$ cat config.mk
export PLATFORM = ihp-sg13g2
export DESIGN_NAME = adc_capture_scheduler
export DESIGN_NICKNAME = d
export VERILOG_FILES = /design/src/rtl/adc_capture_scheduler.sv
export SDC_FILE = /design/constraint.sdc
export NUM_CORES = 1
export LEC_CHECK = 0
export ABC_AREA = 0
export BUFFER_PORTS_ARGS = -buffer_cell sg13g2_buf_2
export CORE_MARGIN = 24
export CORE_UTILIZATION = 64
export DETAILED_ROUTE_END_ITERATION = 10
export MAX_ROUTING_LAYER = Metal4
export PLACE_DENSITY = 0.88
export RECOVER_POWER = 100
export SETUP_SLACK_MARGIN = 0.3
export SLEW_MARGIN = 20
export SYNTH_ARGS = -nofsm -noshare
export SYNTH_HDL_FRONTEND = slang
export SYNTH_SLANG_ARGS = --single-unit
$ cat constraint.sdc
create_clock -name i_Clk -period 2.8 [get_ports i_Clk]
set_clock_uncertainty 0.15 [all_clocks]
set_input_delay 0.56 -clock i_Clk [delete_from_list [all_inputs] [get_ports i_Clk]]
set_output_delay 0.56 -clock i_Clk [all_outputs]
set_load 0.02 [all_outputs]
$ cat src/rtl/adc_capture_scheduler.sv
`default_nettype none
// ============================================================================
//  Module      : adc_capture_scheduler
//  Description : Paces conversion requests to a serial ADC reader (free-run or
//                triggered frames), keeps at most one conversion in flight,
//                never requests more than the sample FIFO can hold, and frames
//                the returned samples as an AXI-Stream packet stream with
//                TLAST on the final sample of each frame.
//  Ports       : i_Clk/i_Rst_n        clock, async active-low reset
//                i_Enable             run capture (level)
//                i_Trigger_Mode       0 free-run, 1 frame waits for i_Trigger
//                i_Trigger            frame-start pulse (honoured in ARMED)
//                i_Period             request interval minus 1
//                i_Frame_Len          samples per frame (0 treated as 1)
//                i_Clear_Counts       clear o_Missed_Count
//                o_ADC_Req            one-cycle conversion request
//                i_ADC_Valid/Data     sample return from the ADC reader
//                o_Axis_*/i_Axis_Ready AXI-Stream master (TDATA zero-extended)
//                o_Busy               state != IDLE
//                o_Missed_Count       saturating count of suppressed requests
//  Revision    : 1.0 - initial release
// ============================================================================
module adc_capture_scheduler #(
   parameter int DATA_WIDTH   = 12,
   parameter int PERIOD_WIDTH = 16,
   parameter int FRAME_WIDTH  = 16,
   parameter int FIFO_DEPTH   = 4    // power of 2, at least 2
) (
   input  logic                    i_Clk,
   input  logic                    i_Rst_n,
   input  logic                    i_Enable,
   input  logic                    i_Trigger_Mode,
   input  logic                    i_Trigger,
   input  logic [PERIOD_WIDTH-1:0] i_Period,
   input  logic [FRAME_WIDTH-1:0]  i_Frame_Len,
   input  logic                    i_Clear_Counts,
   output logic                    o_ADC_Req,
   input  logic                    i_ADC_Valid,
   input  logic [DATA_WIDTH-1:0]   i_ADC_Data,
   output logic [15:0]             o_Axis_Data,
   output logic                    o_Axis_Valid,
   output logic                    o_Axis_Last,
   input  logic                    i_Axis_Ready,
   output logic                    o_Busy,
   output logic [15:0]             o_Missed_Count
);

   localparam logic [1:0] c_IDLE    = 2'd0;
   localparam logic [1:0] c_ARMED   = 2'd1;
   localparam logic [1:0] c_CAPTURE = 2'd2;
   localparam logic [1:0] c_DRAIN   = 2'd3;

   localparam int c_AW = $clog2(FIFO_DEPTH);
   localparam int c_CW = c_AW + 1;

   localparam logic [FRAME_WIDTH-1:0]  c_ONE_F   = 1;
   localparam logic [PERIOD_WIDTH-1:0] c_ONE_P   = 1;
   localparam logic [c_AW-1:0]         c_ONE_PTR = 1;
   localparam logic [c_CW-1:0]         c_ONE_CNT = 1;

   logic [1:0]              r_state;
   logic [1:0]              w_next_state;

   // Frame configuration, frozen for the duration of a frame
   logic [PERIOD_WIDTH-1:0] r_period;
   logic [FRAME_WIDTH-1:0]  r_frame_len;
   logic                    r_mode;

   logic [PERIOD_WIDTH-1:0] r_per_cnt;
   logic [FRAME_WIDTH-1:0]  r_req_cnt;
   logic [FRAME_WIDTH-1:0]  r_smp_cnt;
   logic                    r_outstanding;
   logic                    r_adc_req;
   logic [15:0]             r_missed;

   logic [DATA_WIDTH:0]     r_mem [FIFO_DEPTH];
   logic [c_AW-1:0]         r_wr_ptr;
   logic [c_AW-1:0]         r_rd_ptr;
   logic [c_CW-1:0]         r_fifo_cnt;

   logic                    w_active;
   logic                    w_req_left;
   logic                    w_tick;
   logic                    w_space;
   logic                    w_issue;
   logic                    w_miss;
   logic                    w_push;
   logic                    w_last;
   logic                    w_frame_done;
   logic                    w_pop;
   logic                    w_start;
   logic [DATA_WIDTH:0]     w_head;

   assign w_active   = (r_state == c_CAPTURE) || (r_state == c_DRAIN);
   assign w_req_left = r_req_cnt < r_frame_len;
   assign w_tick     = w_active && w_req_left && (r_per_cnt == r_period);

   // Space is reserved for the in-flight sample so a push can never overflow
   assign w_space    = (32'(r_fifo_cnt) + 32'(r_outstanding)) < 32'(FIFO_DEPTH);
   assign w_issue    = w_tick && !r_outstanding && w_space;
   assign w_miss     = w_tick && !w_issue;

   assign w_push       = i_ADC_Valid && r_outstanding;
   assign w_last       = (r_smp_cnt == (r_frame_len - c_ONE_F));
   assign w_frame_done = w_push && w_last;

   assign o_Axis_Valid = (r_fifo_cnt != '0);
   assign w_pop        = o_Axis_Valid && i_Axis_Ready;

   // A new frame begins on any entry into CAPTURE, including the back-to-back
   // restart in free-run mode
   assign w_start = (w_next_state == c_CAPTURE) &&
                    ((r_state != c_CAPTURE) || w_frame_done);

   // ---------------------------------------------------------------- state reg
   always_ff @(posedge i_Clk or negedge i_Rst_n) begin
      if (!i_Rst_n) begin
         r_state <= c_IDLE;
      end else begin
         r_state <= w_next_state;
      end
   end

   // ---------------------------------------------------------------- next state
   always_comb begin
      w_next_state = r_state;
      case (r_state)
         c_IDLE: begin
            if (i_Enable) begin
               w_next_state = i_Trigger_Mode ? c_ARMED : c_CAPTURE;
            end
         end
         c_ARMED: begin
            if (!i_Enable) begin
               w_next_state = c_IDLE;
            end else if (i_Trigger) begin
               w_next_state = c_CAPTURE;
            end
         end
         c_CAPTURE: begin
            if (w_frame_done) begin
               if (!i_Enable) begin
                  w_next_state = c_IDLE;
               end else if (r_mode) begin
                  w_next_state = c_ARMED;
               end else begin
                  w_next_state = c_CAPTURE;
               end
            end else if (!i_Enable) begin
               w_next_state = c_DRAIN;
            end
         end
         c_DRAIN: begin
            if (w_frame_done) begin
               w_next_state = c_IDLE;
            end
         end
         default: w_next_state = c_IDLE;
      endcase
   end

   // ---------------------------------------------------------------- outputs
   always_comb begin
      o_Busy = (r_state != c_IDLE);
   end

   // ---------------------------------------------------------------- datapath
   always_ff @(posedge i_Clk or negedge i_Rst_n) begin
      if (!i_Rst_n) begin
         r_period      <= '0;
         r_frame_len   <= '0;
         r_mode        <= 1'b0;
         r_per_cnt     <= '0;
         r_req_cnt     <= '0;
         r_smp_cnt     <= '0;
         r_outstanding <= 1'b0;
         r_adc_req     <= 1'b0;
         r_missed      <= '0;
         r_wr_ptr      <= '0;
         r_rd_ptr      <= '0;
         r_fifo_cnt    <= '0;
      end else begin
         if (w_start) begin
            r_period    <= i_Period;
            r_frame_len <= (i_Frame_Len == '0) ? c_ONE_F : i_Frame_Len;
            r_mode      <= i_Trigger_Mode;
            r_per_cnt   <= '0;
            r_req_cnt   <= '0;
            r_smp_cnt   <= '0;
         end else begin
            // Counter only runs while the frame still owes requests
            if (w_tick) begin
               r_per_cnt <= '0;
            end else if (w_active && w_req_left) begin
               r_per_cnt <= r_per_cnt + c_ONE_P;
            end
            if (w_issue) begin
               r_req_cnt <= r_req_cnt + c_ONE_F;
            end
            if (w_push) begin
               r_smp_cnt <= r_smp_cnt + c_ONE_F;
            end
         end

         r_adc_req <= w_issue;

         // Issue requires outstanding=0 and push requires outstanding=1,
         // so the two never coincide
         if (w_issue) begin
            r_outstanding <= 1'b1;
         end else if (w_push) begin
            r_outstanding <= 1'b0;
         end

         if (i_Clear_Counts) begin
            r_missed <= '0;
         end else if (w_miss && (r_missed != 16'hFFFF)) begin
            r_missed <= r_missed + 16'd1;
         end

         if (w_push) begin
            r_wr_ptr <= r_wr_ptr + c_ONE_PTR;
         end
         if (w_pop) begin
            r_rd_ptr <= r_rd_ptr + c_ONE_PTR;
         end
         case ({w_push, w_pop})
            2'b10:   r_fifo_cnt <= r_fifo_cnt + c_ONE_CNT;
            2'b01:   r_fifo_cnt <= r_fifo_cnt - c_ONE_CNT;
            default: r_fifo_cnt <= r_fifo_cnt;
         endcase
      end
   end

   // Storage array carries no reset; the head is masked until an entry exists
   always_ff @(posedge i_Clk) begin
      if (w_push) begin
         r_mem[r_wr_ptr] <= {w_last, i_ADC_Data};
      end
   end

   assign w_head         = r_mem[r_rd_ptr];
   assign o_Axis_Data    = o_Axis_Valid ? 16'(w_head[DATA_WIDTH-1:0]) : 16'h0000;
   assign o_Axis_Last    = o_Axis_Valid & w_head[DATA_WIDTH];
   assign o_ADC_Req      = r_adc_req;
   assign o_Missed_Count = r_missed;

endmodule
`default_nettype wire

==> summary.txt, run 1 <==
Routing
  – DR top layer: Metal4
  – DR vias: 6659
  – DRT iter0 DRCs: 433
  – Final ANT Viol Nets: 0
  – Final wirelength: 28500 um
  – DRC: 0
  – Post-DR wirelength/cell: 27.6 um
  – DR WL Metal3: 11400 um
  – Drt first pass iters: 5
  – Metal2 Routed Length: 16000 um
  – Routed length on Metal4: 1070 um
  – Avg Vias per Cell: 6.46

Power and ir drop
  – Overall power: 0.00594 W
  – P_leak: 527 nW
  – P per Cell Area: 326 nW/um2
  – Worst IR drop on VDD: 5.44 mV

Logic synthesis
  – Syn Inst Count: 855
  – Area leader, netlist: dfrbpq_1
  – Share of the synthesized area in the top cell type: 0.486
  – Yosys Warn Count: 1
  – Synth top area cells: dfrbpq_1, mux2_1, xnor2_1
  – Synth Flop Type: dfrbpq_1
  – Sequential fraction of the synthesis area: 0.486
  – Mapped Area: 16100 um2
  – Combinational family with the most area after synthesis: simple AND/OR/NAND/NOR gates
  – Post-Syn Area per Cell: 18.9 um2
  – Simple-Gate Fraction of Synth Area: 0.164
  – Count of cell types in the netlist: 36
  – XOR/XNOR Fraction of Synth Area: 0.0666
  – Mux cell area share after synthesis: 0.127
  – Synth Register Bits: 160
  – Compound-Gate Fraction of Synth Area: 0.0792

Worst setup path
  – Worst setup startpoint: r_frame_len[1]$_DFFE_PN0P_
  – CP endpoint: r_period[7]$_DFFE_PN0P_
  – Critical R2R Launch: r_frame_len[1]$_DFFE_PN0P_
  – Setup crit end kind: register
  – Worst r2r path cells: 10
  – R2r endpoint: r_period[7]$_DFFE_PN0P_
  – Worst EP required: 2.90 ns
  – Crit path arrival time: 2.50 ns
  – Kind of start point of the critical path: register
  – R2R Setup Slk: 0.40 ns
  – Critical path class: reg2reg
  – Crit-path max FO: 8

Global route
  – Largest net degree at the start of global routing: 17
  – Initial antenna violation count: 0
  – Total GRT Usage: 0.124
  – Vias in the first global route: 6807
  – Total global routing overflow: 0
  – First-pass GRT wire length: 45000 um

Clock tree
  – Root Buffer: buf_8
  – Clock Latency Late Sink: 0.38 ns
  – Worst-path clk slew: 0.02 ns
  – H-tree level count: 5
  – Clock tree buffer depth: 3
  – Clock sinks: 160
  – CTS tree: built
  – Hold_buf cts: 0
  – Total CTS buffers: 49

STA
  – RSZ-0062 raised after global routing: no
  – Final setup TNS: 0 ns
  – Final hold violation count: 0
  – Fmax: 416 MHz
  – Final Slew Violations: 0
  – Max-fanout violation count: 1
  – Tightest Pin Transition: 0.602 ns
  – Slew headroom: 0.760
  – Fin crit share: 0.859
  – Setup Viol. Count Final: 0
  – Period minus WS final: 2.40 ns

Final layout
  – Antenna fix cells: 0
  – Most frequent cells in the layout: dfrbpq_1, buf_1, mux2_1, xnor2_1, tiehi
  – Layout area overhead: 13.0%
  – Nets: 1085
  – Multi-input logic area: 7020 um2
  – Register area: 7840 um2
  – Share of cells above drive strength 1: 0.104
  – # fillers: 1012
  – Most common cell after layout, fill and taps aside: dfrbpq_1

Floorplan
  – # Taps: 0
  – Core area: 24500 um2
  – Initial core utilization: 0.657
  – Die height: 207 um
  – Chip width: 207 um
  – Rows: 41
  – Die area: 42700 um2
  – I/O pin count: 88

Placement
  – GP Congestion: 0.612
  – IO Port Bufs: 83
  – Post-DP HPWL: 21100 um

Flow run
  – Max_cap viols: 0

Status
  – Run status: finished with violations
  – Failing checks: fanout limit

Min path
  – Hold crit path type: reg2reg
-- through the flow --
| step | cells | hold WS, ns | util | instance area (um2) | worst slack (ns) |
|---|---|---|---|---|---|
| global placement | 979 | 0.122 | 0.684 | 16800 | 0.548 |
| finish | 1031 | 0.132 | 0.743 | 18200 | 0.396 |
| detailed placement | 979 | 0.129 | 0.684 | 16800 | 0.495 |
| floorplan | 909 | 0.112 | - | 16500 | 0.862 |
| global route | 1031 | 0.122 | 0.743 | 18200 | 0.215 |
| CTS | 1028 | 0.136 | 0.746 | 18300 | 0.482 |
-- worst min path at each step --
stage / start / endpoint / slack, ns / cells past startpoint
after floorplan: r_mem[1][12]$_DFFE_PP_ / r_mem[1][12]$_DFFE_PP_ / 0.11 / 2
after global placement: r_mem[1][12]$_DFFE_PP_ / r_mem[1][12]$_DFFE_PP_ / 0.12 / 2
after detailed placement: r_mem[2][12]$_DFFE_PP_ / r_mem[2][12]$_DFFE_PP_ / 0.13 / 2
after CTS: r_mem[2][12]$_DFFE_PP_ / r_mem[2][12]$_DFFE_PP_ / 0.14 / 2
after global routing: i_Clear_Counts / o_Missed_Count[2]$_DFFE_PN0P_ / 0.12 / 2
final: r_mem[2][12]$_DFFE_PP_ / r_mem[2][12]$_DFFE_PP_ / 0.13 / 2
-- worst max-delay path, stage by stage, from the launching register on --
cell and delay (ns):
dfrbpq_1 0.24, nor3_2 0.23, nand4_1 0.14, buf_1 0.12, nor4_1 0.15, a221oi_1 0.08
or3_2 0.22, o21ai_1 0.25, buf_1 0.28, buf_2 0.21, mux2_1 0.20
-- cell usage after synthesis, types with 10 or more instances --
cell / count
nor2_1: 45
a221oi_1: 30
o21ai_1: 18
dfrbpq_1: 160
nor4_1: 12
nor2b_1: 30
nand4_1: 21
nand3_1: 42
nand2b_1: 18
nand2_1: 32
and2_1: 14
buf_8: 11
a21o_1: 22
xnor2_1: 56
buf_2: 17
xor2_1: 18
and4_1: 10
mux4_1: 13
buf_1: 40
mux2_1: 86
nor3_1: 31
a21oi_1: 38
inv_1: 47
-- where the power goes --
| group | internal, W | switching (W) | total (W) |
|---|---|---|---|
| clock | 0.00169 | 0.000744 | 0.00244 |
| sequential | 0.00306 | 0.0000310 | 0.00309 |
| combinational | 0.000249 | 0.000157 | 0.000407 |
-- metal layers --
metal   vias to the layer above  track usage
Metal4                        0      0.00239
Metal1                     3428            -
Metal3                      193        0.129
Metal2                     3038        0.240
Metal5                        -            -
-- sequential cells by signal (all words and copies together), names as in the netlist, 3 cells and up --
| name | flops |
|---|---|
| r_mem | 52 |
| o_Missed_Count | 16 |
| r_frame_len | 16 |
| r_per_cnt | 16 |
| r_period | 16 |
| r_req_cnt | 16 |
| r_smp_cnt | 16 |
| r_fifo_cnt | 3 |
-- kinds of logic after synthesis --
family                 after synthesis
AO/OA/AOI/OAI                      113
XOR/XNOR                            74
other                                2
multiplexers                        99
AND/OR/NAND/NOR                    282
flip-flops                         160
buffers and inverters              125
-- what timing repair did --
item	4_1_cts	5_1_grt
resized for setup	0	0
setup buffers	0	3
endpoints found under the setup margin	0	6
-- final cells by class --
class,instances,share of cell area
tie,56,0.0223
clock buffer,49,0.0825
timing repair buffer,151,0.0665
sequential,160,0.430
inverter,47,0.0140
multi-input combinational,568,0.385
Power figures use the tool's default switching activity.
==> inputs of run 2 (changes only) <==
--- a/config.mk
+++ b/config.mk
@@ -12,7 +12,6 @@
 export DETAILED_ROUTE_END_ITERATION = 10
 export MAX_ROUTING_LAYER = Metal4
 export PLACE_DENSITY = 0.88
-export RECOVER_POWER = 100
 export SETUP_SLACK_MARGIN = 0.3
 export SLEW_MARGIN = 20
 export SYNTH_ARGS = -nofsm -noshare
==> run 2 against run 1 <==
Against the previous run:
- the flow still finishes with violations (fanout limit)
- critical path type unchanged
- design area up 0.57%
- hold slack got worse by 0.00071 ns
- utilization rose by 0.42 points
- critical path depth stayed put
==> summary.txt, run 2 (same netlist as run 1, synthesis figures left out) <==
Final layout
  – Most frequent cells in the layout: dfrbpq_1, mux2_1, buf_2, buf_1, xnor2_1
  – Top reg by flops: r_mem
  – Max reg flops: 52
  – Layout area overhead: 13.7%
  – Most common cell after layout, fill and taps aside: dfrbpq_1
  – Nets: 1085
  – Share of cells above drive strength 1: 0.142
  – # fillers: 994
  – Antenna fix cells: 0

Clock tree
  – Hold_buf cts: 0
  – Total CTS buffers: 49
  – Clock Latency Late Sink: 0.38 ns
  – H-tree level count: 5
  – CTS tree: built
  – Worst-path clk slew: 0.03 ns
  – Clock tree buffer depth: 3
  – Clock sinks: 160
  – Root Buffer: buf_8
  – Post-CTS Resized: 0
  – Post-CTS Setup Bufs: 0

Global route
  – Total global routing overflow: 0
  – Vias in the first global route: 6807
  – Largest net degree at the start of global routing: 17
  – Total GRT Usage: 0.124
  – Initial antenna violation count: 0
  – First-pass GRT wire length: 45000 um

Power and ir drop
  – Seq pwr share: 0.521
  – Psw: 0.000934 W
  – Pint: 0.00501 W
  – Clock share of power: 0.410
  – Combinational group share of total power: 0.069
  – P_leak: 526 nW
  – Overall power: 0.00594 W
  – P per Cell Area: 324 nW/um2
  – Worst IR drop on VDD: 5.45 mV
  – Sw frac: 0.157

Worst setup path
  – Worst EP required: 2.90 ns
  – Crit path arrival time: 2.39 ns
  – Slowest cell on the critical path: o21ai_1
  – Kind of start point of the critical path: register
  – Critical path class: reg2reg
  – Setup crit end kind: register
  – Crit-path max FO: 7
  – Cell mode on critical path: buf_1
  – Worst path buffer plus inverter count: 3
  – Crit-path cells: nor3_2 > nand4_1 > buf_2 > nor4_2 > a221oi_1 > or3_2 > o21ai_1 > buf_1 > buf_1 > mux2_1
  – Crit path max-delay family: simple AND/OR/NAND/NOR gates
  – Crit path largest cell delay: 0.26 ns

Floorplan
  – Die area: 42700 um2
  – Die height: 207 um
  – Rows: 41
  – Chip width: 207 um
  – Core area: 24500 um2
  – Initial core utilization: 0.657
  – I/O pin count: 88
  – # Taps: 0

STA
  – Final setup TNS: 0 ns
  – Setup Viol. Count Final: 0
  – Period minus WS final: 2.29 ns
  – Max-fanout violation count: 1
  – Tightest Pin Transition: 0.475 ns
  – RSZ-0062 raised after global routing: no
  – Final hold violation count: 0
  – Fin crit share: 0.819
  – Slew headroom: 0.810
  – WHS: 0.131 ns
  – Final Slew Violations: 0
  – Fmax: 436 MHz

Status
  – Run status: finished with violations
  – Failing checks: fanout limit

Placement
  – GP Congestion: 0.612
  – Post-DP HPWL: 21100 um
  – IO Port Bufs: 83

Min path
  – Hold crit path type: reg2reg

Flow run
  – Max_cap viols: 0

Routing
  – Final wirelength: 28500 um
  – DR vias: 6673
  – DRT iter0 DRCs: 416
  – Post-DR wirelength/cell: 27.6 um
  – Final ANT Viol Nets: 0
  – DRC: 0
  – Drt first pass iters: 5
  – Avg Vias per Cell: 6.47
-- run 2: power groups by stage --
stage / Combinational (W) / Clock, W / Sequential [W]
4_1_cts: 0.000409 / 0.00246 / 0.00309
3_5_place_dp: 0.000407 / 0 / 0.00312
3_3_place_gp: 0.000397 / 0 / 0.00312
2_1_floorplan: 0.000326 / 0 / 0.00309
5_1_grt: 0.000433 / 0.00256 / 0.00309
6_report: 0.000408 / 0.00244 / 0.00309
-- run 2: worst paths after layout --
kind	depth (start not counted)	from	slack (ns)	endpoint
worst max-delay path	10	r_frame_len[1]$_DFFE_PN0P_	0.51	r_frame_len[10]$_DFFE_PN0P_
worst min-delay path	2	r_mem[2][12]$_DFFE_PP_	0.13	r_mem[2][12]$_DFFE_PP_
worst max register to register	10	r_frame_len[1]$_DFFE_PN0P_	0.51	r_frame_len[10]$_DFFE_PN0P_
worst min register to register	2	r_mem[2][12]$_DFFE_PP_	0.13	r_mem[2][12]$_DFFE_PP_
max in group asynchronous	4	i_Rst_n	1.50	r_period[7]$_DFFE_PN0P_
min in group asynchronous	1	i_Rst_n	0.28	r_req_cnt[0]$_DFFE_PN0P_
-- run 2: final cells by class --
type	instances	area (um2)	area share
Sequential cell	160	7840	0.427
Inverter	47	256	0.0140
Tie cell	56	406	0.0222
Clock buffer	49	1500	0.0820
Multi-Input combinational cell	568	7050	0.384
Timing Repair Buffer	151	1280	0.0700
-- run 2: layer usage --
metal | vias up | routed length, um | GRT usage
Metal5 | - | 0 | -
Metal4 | 0 | 1010 | 0.00239
Metal3 | 187 | 11400 | 0.129
Metal2 | 3061 | 16100 | 0.240
Metal1 | 3425 | - | -
-- run 2: stage by stage --
| step | std cells | utilization | setup WS [ns] | instance area [um2] |
|---|---|---|---|---|
| floorplan | 909 | - | 0.862 | 16500 |
| global placement | 979 | 0.684 | 0.548 | 16800 |
| detailed placement | 979 | 0.684 | 0.495 | 16800 |
| CTS | 1028 | 0.746 | 0.482 | 18300 |
| global route | 1031 | 0.747 | 0.345 | 18300 |
| finish | 1031 | 0.747 | 0.507 | 18300 |
-- run 2: worst reg2reg max path, stage by stage, from the launching register on --
cell      delay, ns
dfrbpq_1       0.24
nor3_2         0.24
nand4_1        0.15
buf_2          0.12
nor4_2         0.12
a221oi_1       0.07
or3_2          0.21
o21ai_1        0.26
buf_1          0.21
buf_1          0.19
mux2_1         0.19
==> inputs of run 3 (changes only) <==
--- a/config.mk
+++ b/config.mk
@@ -5,13 +5,13 @@
 export SDC_FILE = /design/constraint.sdc
 export NUM_CORES = 1
 export LEC_CHECK = 0
-export ABC_AREA = 0
+export ABC_AREA = 1
 export BUFFER_PORTS_ARGS = -buffer_cell sg13g2_buf_2
 export CORE_MARGIN = 24
-export CORE_UTILIZATION = 64
+export CORE_UTILIZATION = 54
 export DETAILED_ROUTE_END_ITERATION = 10
 export MAX_ROUTING_LAYER = Metal4
-export PLACE_DENSITY = 0.88
+export PLACE_DENSITY = 0.79
 export SETUP_SLACK_MARGIN = 0.3
 export SLEW_MARGIN = 20
 export SYNTH_ARGS = -nofsm -noshare
==> constraint.sdc (replaced) <==
create_clock -name i_Clk -period 2 [get_ports i_Clk]
set_clock_uncertainty 0.15 [all_clocks]
set_input_delay 0.4 -clock i_Clk [delete_from_list [all_inputs] [get_ports i_Clk]]
set_output_delay 0.4 -clock i_Clk [all_outputs]
set_load 0.02 [all_outputs]
==> run 3 against run 2 <==
Against the previous run:
- the flow finishes with violations (fanout limit, setup timing)
- via count grew 27%
- count of clock-buffer cells in the layout increased by 2
- final cell count grew 47%
- combinational power grew to 11 times the previous value
- worst setup slack got worse by 1.1 ns
- register-to-register slack got worse by 1.1 ns
- sequential share of layout area is 6.6 points lower
- hold slack worse by 0.079 ns
- clock power is 42% higher
- design area is 19% higher
- critical path depth up 15
- critical endpoint is now r_state[0]$_DFF_PN0_
- largest cell class unchanged
- largest power group unchanged
==> summary.txt, run 3 <==
Status
  – Run status: finished with violations
  – Failing checks: fanout limit, setup timing

STA
  – Slew headroom: 0.892
  – Period minus WS final: 2.59 ns
  – Fmax: 387 MHz
  – Final hold violation count: 0
  – WHS: 0.0519 ns
  – Setup Viol. Count Final: 103
  – Worst setup margin: -0.586 ns
  – RSZ-0062 raised after global routing: yes
  – Max-fanout violation count: 1
  – Final Slew Violations: 0
  – Fin crit share: 1.29
  – Tightest Pin Transition: 0.272 ns

Clock tree
  – H-tree level count: 5
  – Total CTS buffers: 49
  – Root Buffer: buf_8
  – Clock sinks: 160
  – Hold_buf cts: 0
  – Clock Latency Late Sink: 0.37 ns
  – CTS tree: built
  – Worst-path clk slew: 0.03 ns
  – Clock tree buffer depth: 3

Power and ir drop
  – Worst IR drop on VDD: 19.3 mV
  – Seq pwr share: 0.434
  – P_leak: 615 nW
  – Sw frac: 0.260
  – P per Cell Area: 634 nW/um2
  – Pint: 0.0102 W
  – Combinational group share of total power: 0.314
  – Psw: 0.00359 W
  – Clock share of power: 0.252

Logic synthesis
  – Share of the synthesized area in the top cell type: 0.496
  – Synth Flop Type: dfrbpq_1
  – Compound-Gate Fraction of Synth Area: 0.0971
  – Sequential fraction of the synthesis area: 0.496
  – Most common library cells after synthesis: nand2_1, dfrbpq_1, inv_1, o21ai_1, nor2_1
  – Synth top area cells: dfrbpq_1, nand2_1, o21ai_1
  – Count leader, synth: nand2_1
  – Synth Register Bits: 160
  – Combinational family with the most area after synthesis: simple AND/OR/NAND/NOR gates
  – Syn Inst Count: 1098
  – Yosys Warn Count: 1
  – Post-Syn Area per Cell: 14.4 um2
  – Simple-Gate Fraction of Synth Area: 0.274
  – Mux cell area share after synthesis: 0.00345
  – Mapped Area: 15800 um2
  – XOR/XNOR Fraction of Synth Area: 0.0359
  – Count of cell types in the netlist: 30
  – Area leader, netlist: dfrbpq_1

Global route
  – Largest net degree at the start of global routing: 17
  – Total global routing overflow: 0
  – Total GRT Usage: 0.123
  – Vias in the first global route: 8245
  – Initial antenna violation count: 0
  – First-pass GRT wire length: 51100 um

Floorplan
  – # Taps: 0
  – Die area: 48000 um2
  – Initial core utilization: 0.556
  – I/O pin count: 88
  – Rows: 44
  – Die height: 219 um
  – Chip width: 219 um
  – Core area: 28400 um2

Final layout
  – Share of cells above drive strength 1: 0.244
  – Multi-input logic area: 7070 um2
  – Layout area overhead: 37.7%
  – Antenna fix cells: 0
  – Most frequent cells in the layout: buf_1, nand2_1, dfrbpq_1, inv_1, o21ai_1
  – Register area: 7850 um2
  – Top reg by flops: r_mem
  – Nets: 1571
  – Most common cell after layout, fill and taps aside: buf_1
  – # fillers: 1109
  – Max reg flops: 52
  – Post-route cell area: 21700 um2

Worst setup path
  – Kind of start point of the critical path: register
  – R2R Setup Slk: -0.59 ns
  – Critical R2R Launch: r_frame_len[1]$_DFFE_PN0P_
  – Crit-path max FO: 3
  – R2r endpoint: r_state[0]$_DFF_PN0_
  – Setup crit end kind: register
  – Crit path arrival time: 2.69 ns
  – Critical path class: reg2reg
  – Worst EP required: 2.10 ns
  – Worst r2r path cells: 25

Placement
  – Placed cell areas: 18700 um2
  – GP Congestion: 0.621
  – Pre-CTS setup slack: -0.446 ns
  – Post-DP HPWL: 23600 um
  – IO Port Bufs: 83

Routing
  – DR vias: 8493
  – DRC: 0
  – Final wirelength: 33900 um
  – Post-DR wirelength/cell: 22.3 um
  – Drt first pass iters: 5
  – DRT iter0 DRCs: 451
  – Final ANT Viol Nets: 0
  – Avg Vias per Cell: 5.59

Min path
  – Hold crit path type: in2reg
  – Worst Hold Endpoint: r_period[15]$_DFFE_PN0P_
  – Critical hold path startpoint: i_Period[15]
  – Hold path depth: 3

Flow run
  – Max_cap viols: 0
[run 3: cell count changes after synthesis, moves of 17 or more]
cell,before,now
a21o_1,22,0
a221oi_1,30,1
buf_2,17,0
inv_1,47,145
mux2_1,86,3
nand2_1,32,199
nand3_1,42,75
nor2_1,45,107
nor3_1,31,57
o21ai_1,18,110
xnor2_1,56,23
[run 3: cell families (layout without fill, tap and decap cells)]
| family | Yosys count | after routing |
|---|---|---|
| other | 2 | 56 |
| buffers and inverters | 200 | 567 |
| AOI/OAI and AO/OA | 166 | 166 |
| and+or+nand+nor | 528 | 528 |
| muxes | 3 | 3 |
| xor gates and xnor gates | 39 | 39 |
| DFF | 160 | 160 |
[run 3: critical path: stages, from the launching register on]
cell and delay (ns):
dfrbpq_2 0.18, nor2_2 0.07, buf_1 0.09, nand3_1 0.17, nor2_2 0.10, nand2_1 0.10, nand2_1 0.05, nand2_1 0.06
xnor2_1 0.10, nand2_2 0.07, nor2_2 0.07, nand3_1 0.10, nor2b_2 0.08, nand3_1 0.10, nor2b_2 0.06, nand3_1 0.13
buf_2 0.12, a21oi_2 0.08, buf_1 0.10, nand2_2 0.07, buf_1 0.08, buf_1 0.07, buf_1 0.07, buf_1 0.07
buf_1 0.07, buf_1 0.06
[run 3: repair_timing]
action | in CTS | in global routing
pin swaps | 18 | 44
setup buffers | 7 | 32
gates resized for setup | 66 | 125
endpoints found under the hold margin | 0 | 0
endpoints found under the setup margin | 118 | 128
[run 3: worst max path at each step]
stage / end / start
6_report: r_state[0]$_DFF_PN0_ / r_frame_len[1]$_DFFE_PN0P_
5_1_grt: r_frame_len[6]$_DFFE_PN0P_ / r_frame_len[1]$_DFFE_PN0P_
4_1_cts: r_period[8]$_DFFE_PN0P_ / r_frame_len[0]$_DFFE_PN0P_
3_5_place_dp: r_period[8]$_DFFE_PN0P_ / r_frame_len[1]$_DFFE_PN0P_
3_3_place_gp: r_per_cnt[10]$_DFFE_PN0P_ / r_frame_len[1]$_DFFE_PN0P_
2_1_floorplan: r_frame_len[13]$_DFFE_PN0P_ / r_frame_len[1]$_DFFE_PN0P_
[run 3: per-stage QoR]
step,util,setup TNS (ns),power [W],std cells
final,0.765,-47.62,0.0138,1519
after CTS,0.726,-36.43,0.0128,1487
after global routing,0.765,-67.34,0.0144,1519
after global placement,0.657,-29.00,0.00894,1429
after detailed placement,0.657,-34.76,0.00905,1429
after floorplan,-,-15.71,0.00803,1152
[run 3: final cells by class]
| type | count | share of cell area |
|---|---|---|
| Sequential cell | 160 | 0.361 |
| Clock buffer | 51 | 0.0699 |
| Multi-Input combinational cell | 736 | 0.325 |
| Inverter | 147 | 0.0396 |
| Tie cell | 56 | 0.0187 |
| Timing Repair Buffer | 369 | 0.186 |
[run 3: per-layer routing]
layer	global-route usage	up-vias	routed length [um]
Metal2	0.232	3779	18800
Metal3	0.130	279	13300
Metal1	-	4435	-
Metal4	0.00293	0	1880
Metal5	-	-	0
[run 3: power by group through the flow]
stage	Combinational, W	Clock, W	Sequential, W
2_1_floorplan	0.00213	0	0.00589
3_3_place_gp	0.00299	0	0.00595
3_5_place_dp	0.00309	0	0.00597
4_1_cts	0.00341	0.00348	0.00595
5_1_grt	0.00469	0.00363	0.00604
6_report	0.00433	0.00347	0.00598
